==> config.mk <==
export PLATFORM = ihp-sg13g2
export DESIGN_NAME = piso_serializer
export DESIGN_NICKNAME = d
export VERILOG_FILES = /design/src/rtl/piso_serializer.sv
export SDC_FILE = /design/constraint.sdc
export NUM_CORES = 1
export LEC_CHECK = 0
export BUFFER_PORTS_ARGS = -buffer_cell sg13g2_buf_2
export CORE_AREA = 18 18 81 84
export DETAILED_ROUTE_END_ITERATION = 8
export DIE_AREA = 0 0 99 102
export SLEW_MARGIN = 0
export SYNTH_ARGS = -nofsm -noshare
export SYNTH_HDL_FRONTEND = slang
export SYNTH_SLANG_ARGS = --single-unit
==> constraint.sdc <==
create_clock -name clk -period 0.8 [get_ports clk]
set_input_delay 0.2 -clock clk [delete_from_list [all_inputs] [get_ports clk]]
set_output_delay 0.2 -clock clk [all_outputs]
set_load 0.02 [all_outputs]
==> src/rtl/piso_serializer.sv <==
// Parallel-in serial-out shifter: accepts a WIDTH-bit word with a valid/ready
// handshake and emits it one bit per cycle, MSB or LSB first, with zero-bubble
// back-to-back reload on the last bit of a word.
module piso_serializer #(
    parameter int unsigned WIDTH     = 8,
    parameter bit          MSB_FIRST = 1'b1
) (
    input  logic             clk,
    input  logic             reset,
    input  logic [WIDTH-1:0] load_data,
    input  logic             load_valid,
    output logic             load_ready,
    output logic             ser_out,
    output logic             ser_valid,
    output logic             word_done,
    output logic             busy
);

    localparam int unsigned CNT_W = (WIDTH > 1) ? $clog2(WIDTH) : 1;
    localparam logic [CNT_W-1:0] LAST_CNT = CNT_W'(WIDTH - 1);

    typedef enum logic {
        IDLE  = 1'b0,
        SHIFT = 1'b1
    } state_e;

    state_e           state_q, state_d;
    logic [CNT_W-1:0] cnt_q, cnt_d;
    logic [WIDTH-1:0] shreg_q, shreg_d;

    logic last_c;
    logic ready_c;
    logic accept_c;
    logic head_c;

    // Handshake decode from registered state only
    always_comb begin
        last_c   = (state_q == SHIFT) && (cnt_q == LAST_CNT);
        ready_c  = (state_q == IDLE) || last_c;
        accept_c = load_valid && ready_c;
        head_c   = MSB_FIRST ? shreg_q[WIDTH-1] : shreg_q[0];
    end

    // State, counter and shift register flops with async active-high reset
    always_ff @(posedge clk or posedge reset) begin
        if (reset) begin
            state_q <= IDLE;
            cnt_q   <= '0;
            shreg_q <= '0;
        end else begin
            state_q <= state_d;
            cnt_q   <= cnt_d;
            shreg_q <= shreg_d;
        end
    end

    // Next-state: enter or stay in SHIFT on accept, leave after the last bit
    always_comb begin
        state_d = state_q;
        case (state_q)
            IDLE: begin
                if (accept_c) begin
                    state_d = SHIFT;
                end
            end
            SHIFT: begin
                if (last_c && !accept_c) begin
                    state_d = IDLE;
                end
            end
            default: state_d = IDLE;
        endcase
    end

    // Datapath: load on accept, otherwise shift and count while in SHIFT
    always_comb begin
        cnt_d   = cnt_q;
        shreg_d = shreg_q;
        if (accept_c) begin
            cnt_d   = '0;
            shreg_d = load_data;
        end else if (state_q == SHIFT) begin
            // Leaving SHIFT clears the count so non-power-of-two widths restart at 0
            cnt_d = last_c ? '0 : cnt_q + CNT_W'(1);
            if (MSB_FIRST) begin
                shreg_d = {shreg_q[WIDTH-2:0], 1'b0};
            end else begin
                shreg_d = {1'b0, shreg_q[WIDTH-1:1]};
            end
        end
    end

    // Outputs decoded from state; idle line is forced to zero
    always_comb begin
        load_ready = 1'b1;
        ser_out    = 1'b0;
        ser_valid  = 1'b0;
        word_done  = 1'b0;
        busy       = 1'b0;
        case (state_q)
            IDLE: begin
                load_ready = 1'b1;
            end
            SHIFT: begin
                load_ready = last_c;
                ser_out    = head_c;
                ser_valid  = 1'b1;
                word_done  = last_c;
                busy       = 1'b1;
            end
            default: begin
                load_ready = 1'b1;
            end
        endcase
    end

endmodule

Word level (Yosys, flattened, before mapping)

Cells that the tools add are included.

Bitwise logic cells: 1
Reductions and logical operators: 6
Eq/ne operators: 1
Add/sub/neg operators: 1
Mux-type cells: 12

Operator list:

| cell                | count |
|---|---|
| $mux 8              | 2 |
| $mux 3              | 3 |
| $mux 1              | 5 |
| $pmux 1 s2          | 2 |
| $add 3x1->3 const B | 1 |
| $eq 3x3->1 const B  | 1 |
| $logic_and 1x1->1   | 3 |
| $reduce_bool 2->1   | 1 |
| $logic_not 1->1     | 1 |
| $logic_or 1x1->1    | 1 |
| $not 1->1           | 1 |

Flip-flop bits (word level): 12
Word-level logic and storage cells: 24
Input bits: 11

Depth between registers and ports, before layout

Gate-level depths: netlist of the first run.

Word-level depth: 8
Mapped depth: 5
Depth with buffers taken out: 3

Least setup slack after synthesis of the first run

No wires, ideal clock.

Path kind: register to output
Start: register state_q
End: output word_done
Cell stages (with the launch flop): 4
Path slack: -0.038 ns
Data arrival time: 0.638 ns
Path buffers: 1
Path through: dfrbpq_1 -> inv_2 -> buf_4 -> nor2_1

Cells in the longest elaborated chain, start to end: 2

Ends and longest elaborated chain:

| what                   | line | source |
|---|---|---|
| start, declared        | 27   | `state_e state_q, state_d;` |
| start signal, assigned | 51   | `state_q <= state_d;` |
| $logic_and 1x1->1      | 38   | `last_c = (state_q == SHIFT) && (cnt_q == LAST_CNT);` |
| $mux 1 (*)             | 100  | `case (state_q)` |
| end, declared          | 15   | `output logic word_done,` |

Every way passes the cells marked *; elsewhere a longest branch is shown, timed or not.

Final worst setup path of the first run

Start: register cnt_q[1]
End: output word_done

Cells in the longest elaborated chain, start to end: 3

Ends and longest elaborated chain:

| what                   | line | source |
|---|---|---|
| start, declared        | 28   | `logic [CNT_W-1:0] cnt_q, cnt_d;` |
| start signal, assigned | 52   | `cnt_q <= cnt_d;` |
| $eq 3x3->1             | 38   |  |
| $logic_and 1x1->1      | 38   |  |
| $mux 1                 | 100  |  |

Every way passes these cells.

==> metrics, run 1 <==
status complete, but fails checks; violated checks negative setup slack; effective utilization at floorplan 0.3018; routed length per instance around 23 um; placer congestion estimate 0.4646; wire length of the first global-routing pass about 3.7 mm; worst hold slack roughly 190 ps; Worst EP required ~600 ps; clock tree from TritonCTS done; die area ~0.01 mm^2; area leader, netlist sg13g2_dfrbpq_1; number of nets produced by synthesis 84; Syn Std Cell Area 0.001210 mm^2; antenna violations before repair 0; dominant cell by count in the synthesized netlist sg13g2_dfrbpq_1; pin count of the biggest net entering global routing 9; worst min-delay path class in2reg; Cells after Synth 73; top-area cell type share of the netlist area 0.4858; vias in the first global route 599; Post-DRT Antenna Nets 0; distinct cell type count of the synthesized netlist 22; number of vias per cell approximately 5.9; max-cap violations 0; biggest fanout along the worst timing path 3; maximum vdd ir drop ~0.012 V; Congestion Overflow GR 0; Post-synth top cells sg13g2_dfrbpq_1 (12), sg13g2_inv_1 (9), sg13g2_o21ai_1 (8); number of endpoints with negative hold slack in the final report 0; WL final roughly 2.5 mm; Area growth syn-to-layout 33.43%; leakage power summed over all cells between 150 and 200 nW; Power Density approximately 1500 mW/mm^2; pins over their fanout limit 0; net switching fraction of the power 0.2599; maximum level of the CTS H-tree 1; minimum period implied by the final worst setup slack roughly 900 ps; fraction of final layout cells with drive strength greater than 1 0.3981; combinational share of power 0.372; transition time at the pin with the least slew margin 155.4 ps; clock-pin slew on the worst setup and hold paths ~70 ps; Sink Count 12; register share of total power 0.536; detailed-route via count ~630; Final Worst Setup Slack -98.26 ps; max-slew headroom at the worst pin 0.9380; net count of the finished layout 120; worst-case clock skew 7.328 ps; switching power slightly above 600 uW; Final Total Pwr 2.348 mW; number of warning messages in the yosys log 1; data arrival time of the worst path around 700 ps; tapcell count 0; Port-buffer cells 15; ports placed on the boundary 16; Final Cycle Share 1.123; final-report setup violation count 7; Tot GR Track Use 0.03473; DRC violations left 0; die boundary height just over 100 um; Yosys reg bits 12; Clock power frac 0.092; number of violations reported at the end of detailed-routing iteration 0 between 40 and 50; Crit. End Element output port; top cells by area in the synthesized netlist sg13g2_dfrbpq_1 (49%), sg13g2_a221oi_1 (8.4%), sg13g2_o21ai_1 (6.0%); synthesized area per cell 16.58 um^2; maximum buffer depth of the clock tree 2; cell-internal power around 1.7 mW; clock latency at the later pin of the worst-skew pair around 170 ps; accumulated negative setup slack -245.4 ps; sequential element share of the synthesized area 0.4858; number of standard-cell rows in the floorplan 17; first-pass detailed-route iteration total 4; root buffer cell sg13g2_buf_2; Worst Path Class, Setup reg2out; upper clock frequency limit 1113 MHz; RSZ-0062 raised after global routing true; Die Width slightly below 100 um; total half-perimeter wirelength after legalization and detailed placement around 1.7 mm; total inserted antenna cells 0; core region area 0.004010 mm^2; number of fillers in the final layout between 200 and 300; final slew viol count 0; predominant post-synthesis flop cell sg13g2_dfrbpq_1; CP startpoint kind flop; cts bufs inserted 3
==> per-stage QoR <==
step,util,setup WS (ps),instance area (um^2),cells
2_1_floorplan,-,-2.160,1234,73
3_3_place_gp,0.3489,-39.18,1399,96
3_5_place_dp,0.3489,-80.24,1399,96
4_1_cts,0.3751,-79.08,1504,102
5_1_grt,0.4027,-174.8,1615,108
6_report,0.4027,-98.26,1615,108
==> metal layers <==
layer,wire length (um),track usage,vias to the layer above,share of wire
Metal4,61,0,0,0.025
Metal5,0,0,-,0
Metal1,-,-,331,-
Metal3,939,0.04385,12,0.38
Metal2,1468,0.1011,290,0.59
==> timing repair <==
| action | CTS | global route |
|---|---|---|
| endpoints found under the hold margin | 0 | 0 |
| pin swaps | 2 | 5 |
| setup endpoints to repair | 6 | 12 |
| resized for setup | 8 | 11 |
| hold buffers | 0 | 0 |
| setup buffers | 2 | 6 |
==> registers in the layout, indices dropped and copies added, names as in the netlist <==
signal   cells
shreg_q      8
cnt_q        3
state_q      1
==> power by group through the flow <==
stage | registers [mW] | logic, mW | clock network (mW)
2_1_floorplan | 1.27 | 0.441 | 0
3_3_place_gp | 1.26 | 0.638 | 0
3_5_place_dp | 1.25 | 0.652 | 0
6_report | 1.26 | 0.874 | 0.216
4_1_cts | 1.25 | 0.720 | 0.221
5_1_grt | 1.28 | 0.965 | 0.247
==> critical path, stage by stage (launching register included) <==
cell             delay, ps
sg13g2_dfrbpq_2        210
sg13g2_nand3_1         110
sg13g2_nor2_1           90
sg13g2_buf_2           120
==> worst paths after layout <==
check	startpoint	endpoint	slack (ps)	cells past startpoint
max	cnt_q[1]	word_done	-100	3
min	load_data[0]	shreg_q[0]	190	3
max reg2reg	cnt_q[2]	shreg_q[6]	-10	4
min reg2reg	shreg_q[6]	shreg_q[7]	320	2
max in group asynchronous	reset	shreg_q[2]	340	3
min in group asynchronous	reset	shreg_q[0]	240	2
==> final cells by class <==
type / count / area, um^2 / share of cell area
clock buffers: 4 / 34.47 / 0.02135
inverters: 10 / 56.25 / 0.03483
multi-input cells: 46 / 529.8 / 0.3281
flip-flops and latches: 12 / 595.1 / 0.3685
repair buffers: 36 / 399.2 / 0.2472
==> logic make-up (layout without fill, tap and decap cells) <==
| kind of cell | after synthesis | in the layout | share of synthesized area |
|---|---|---|---|
| and+or+nand+nor | 25 | 25 | 0.1904 |
| AOI/OAI and AO/OA | 18 | 18 | 0.1694 |
| buffers and inverters | 15 | 50 | 0.1094 |
| DFF | 12 | 12 | 0.4858 |
| muxes | 3 | 3 | 0.04498 |
==> cells in the final DEF, fill, tap and decap left out, types with 2 or more instances in the layout <==
cell              n
sg13g2_a21oi_1    2
sg13g2_a221oi_1   7
sg13g2_buf_1     12
sg13g2_buf_2     21
sg13g2_buf_8      6
sg13g2_dfrbpq_1   8
sg13g2_dfrbpq_2   4
sg13g2_inv_1      9
sg13g2_mux2_1     3
sg13g2_nand2_1    4
sg13g2_nand2b_1   5
sg13g2_nor2_2     2
sg13g2_nor2b_1    2
sg13g2_nor2b_2    3
sg13g2_nor3_2     4
sg13g2_o21ai_1    8
Power figures use the tool's default switching activity.
==> run 2, diff against run 1 <==
- CELL_PAD_IN_SITES_DETAIL_PLACEMENT: unset -> 0
- CELL_PAD_IN_SITES_GLOBAL_PLACEMENT: unset -> 1
- PLACE_DENSITY_LB_ADDON: unset -> 0.1
==> run 2 against run 1 <==
Net effect: the flow still finishes with violations (negative setup slack); hold slack better by 4.1 ps; sequential share of layout area up 1.0 points; final area down 3.6%; critical endpoint unchanged; largest power group unchanged.
==> metrics, run 2 (synthesis gave the netlist of run 1 again) <==
vias in the first global route 600 (+0.17%); max-cap violations 0 (unchanged); transition time at the pin with the least slew margin 174.9 ps (+19.49 ps); DRC violations left 0 (unchanged); worst flop-to-flop path startpoint cnt_q[2]; startpoint of the most critical setup path cnt_q[2]; switching power 561.8 uW (-7.9%); accumulated negative setup slack -418.0 ps (-172.5 ps); minimum period implied by the final worst setup slack 909.7 ps (+11.46 ps); Critical Path, Cell by Cell buf_1 > nand3_1 > nor2_1 > buf_2; effective utilization at floorplan 0.3018 (unchanged); Tot GR Track Use 0.03442 (-0.0003129); buffers plus inverters on the worst setup path 2 (+1); Worst EP required 600 ps (about the same); register share of total power 0.557 (+0.021); status complete, but fails checks; die area 0.01010 mm^2 (unchanged); most flop-heavy register shreg_q; final cell count without fillers 110 (+1.9%); data arrival time of the worst path 710 ps (about the same); startpoint of the tightest hold check path load_data[0]; die boundary height 102 um (unchanged); detailed-routed wire length on Metal3 892 um (-5.0%); Die Width 99 um (unchanged); Port-buffer cells 15 (unchanged); wire length of the first global-routing pass 3.729 mm (+1.2%); Area growth syn-to-layout 28.64%; slowest cell delay on critical path 200 ps (about the same); biggest fanout along the worst timing path 2 (-1); total inserted antenna cells 0 (unchanged); Power Density 1423 mW/mm^2 (-2.1%); leakage power summed over all cells 159.1 nW (+0.69%); net count of the finished layout 122 (+1.7%); worst-case clock skew 2.997 ps (-4.331 ps); Final Cycle Share 1.137 (+0.01433); clock-pin slew on the worst setup and hold paths 70 ps (about the same); detailed-route via count 582 (-8.1%); net switching fraction of the power 0.2536 (-0.006325); registers with the most flip-flops shreg_q x8, cnt_q x3, state_q x1; ports placed on the boundary 16 (unchanged); first-pass detailed-route iteration total 3 (-1); routed length per instance 19.89 um (-13%); number of vias per cell 5.291 (-9.7%); maximum buffer depth of the clock tree 2 (unchanged); upper clock frequency limit 1099 MHz (-1.3%); clock latency at the later pin of the worst-skew pair 170 ps (about the same); Sink Count 12 (unchanged); maximum vdd ir drop 0.005114 V (-56%); WL final 2.188 mm (-11%); cts bufs inserted 3 (unchanged); worst slack after detailed placement -75.79 ps (+4.455 ps); final-report setup violation count 9 (+2); combinational share of power 0.349 (-0.023); number of violations reported at the end of detailed-routing iteration 0 18 (-63%); RSZ-0062 raised after global routing true; Final Worst Setup Slack -109.7 ps (-11.46 ps); tapcell count 0 (unchanged); core region area 0.004010 mm^2 (unchanged); total instance count after detailed placement 100 (+4.2%); Crit. End Element output port; number of flip-flops in the largest register 8 (unchanged); number of fillers in the final layout 271 (+2.7%); total area of sequential cells 589.7 um^2 (-0.91%); number of standard-cell rows in the floorplan 17 (unchanged); Metal4 WL 11 um (-82%); master of the slowest instance on the critical path sg13g2_dfrbpq_1; final standard cell utilization of the core 0.3882 (-0.01448); final slew viol count 0 (unchanged); fraction of final layout cells with drive strength greater than 1 0.2818 (-0.1163); total half-perimeter wirelength after legalization and detailed placement 1.718 mm (+0.91%); maximum level of the CTS H-tree 1 (unchanged); Worst Path Class, Setup reg2out; clock tree from TritonCTS done; cell-internal power 1.653 mW (-4.8%); placer congestion estimate 0.4748 (+2.2%); antenna violations before repair 0 (unchanged); most frequent cells in the layout sg13g2_buf_2 (19), sg13g2_buf_1 (18), sg13g2_dfrbpq_1 (11); WL Metal2 1.285 mm (-12%); area of the multi-input gates 497.1 um^2 (-6.2%); max-slew headroom at the worst pin 0.9302 (-0.007773); Post-DRT Antenna Nets 0 (unchanged); worst hold slack 191.0 ps (+4.138 ps); commonest non-fill, non-tap cell in the layout sg13g2_buf_2; pins over their fanout limit 0 (unchanged); Congestion Overflow GR 0 (unchanged); pin count of the biggest net entering global routing 9 (unchanged); CP startpoint kind flop; crit-path leading delay family flip-flops; root buffer cell sg13g2_buf_2; worst min-delay path class in2reg; Clock power frac 0.095 (+0.003); violated checks negative setup slack; number of endpoints with negative hold slack in the final report 0 (unchanged)
==> run 2: cell count changes in the layout (fill, tap and decap cells not counted) <==
cell             change
sg13g2_buf_1         +6
sg13g2_dfrbpq_1      +3
sg13g2_dfrbpq_2      -3
sg13g2_nor3_1        +3
sg13g2_nor3_2        -3
sg13g2_buf_2         -2
sg13g2_buf_8         -2
sg13g2_nor2b_1       +2
sg13g2_nor2b_2       -2
sg13g2_inv_1         -1
sg13g2_inv_2         +1
sg13g2_nor2_1        +1
sg13g2_nor2_2        -1
==> run 2: power groups by stage <==
| stage | registers, mW | clock network, mW | logic (mW) |
|---|---|---|---|
| global placement | 1.25 | 0 | 0.679 |
| detailed placement | 1.25 | 0 | 0.675 |
| CTS | 1.23 | 0.220 | 0.767 |
| finish | 1.23 | 0.210 | 0.772 |
| global route | 1.25 | 0.242 | 0.883 |
| floorplan | 1.27 | 0 | 0.441 |
==> run 2: tightest hold or removal path, delay by kind of cell <==
kind	cells	cell delay (ps)
AND/OR/NAND/NOR	1	30
AO/OA/AOI/OAI	1	40
buffers and inverters	1	60
==> run 2: metrics by stage <==
step | power [mW] | cell area [um^2]
floorplan | 1.708 | 1234
global placement | 1.933 | 1422
detailed placement | 1.924 | 1422
CTS | 2.218 | 1539
global route | 2.379 | 1557
finish | 2.215 | 1557
==> run 2: per-layer routing <==
| layer | vias to the layer above | part of all wire | GRT usage |
|---|---|---|---|
| Metal5 | - | 0 | 0 |
| Metal1 | 335 | - | - |
| Metal3 | 4 | 0.41 | 0.05091 |
| Metal4 | 0 | 0.0050 | 0 |
| Metal2 | 243 | 0.59 | 0.09074 |
==> run 2: final timing paths <==
path	end	slack, ps	cells after the start
worst max-delay path	word_done	-110	4
worst min-delay path	shreg_q[0]	190	3
worst max register to register	shreg_q[3]	-40	5
worst min register to register	shreg_q[3]	320	2
max in group asynchronous	shreg_q[6]	310	3
min in group asynchronous	shreg_q[0]	250	2
==> run 2: timing repair <==
action,CTS,global route
setup buffers,5,2
hold buffers,0,0
pin swaps,6,2
endpoints found under the setup margin,5,13
resized for setup,6,2
hold endpoints to repair,0,0
==> run 2: area by class of cell <==
type                            count  share of cell area
Multi-Input combinational cell     46              0.3193
Clock buffer                        4             0.02214
Inverter                           10             0.03730
Sequential cell                    12              0.3788
Timing Repair Buffer               38              0.2424
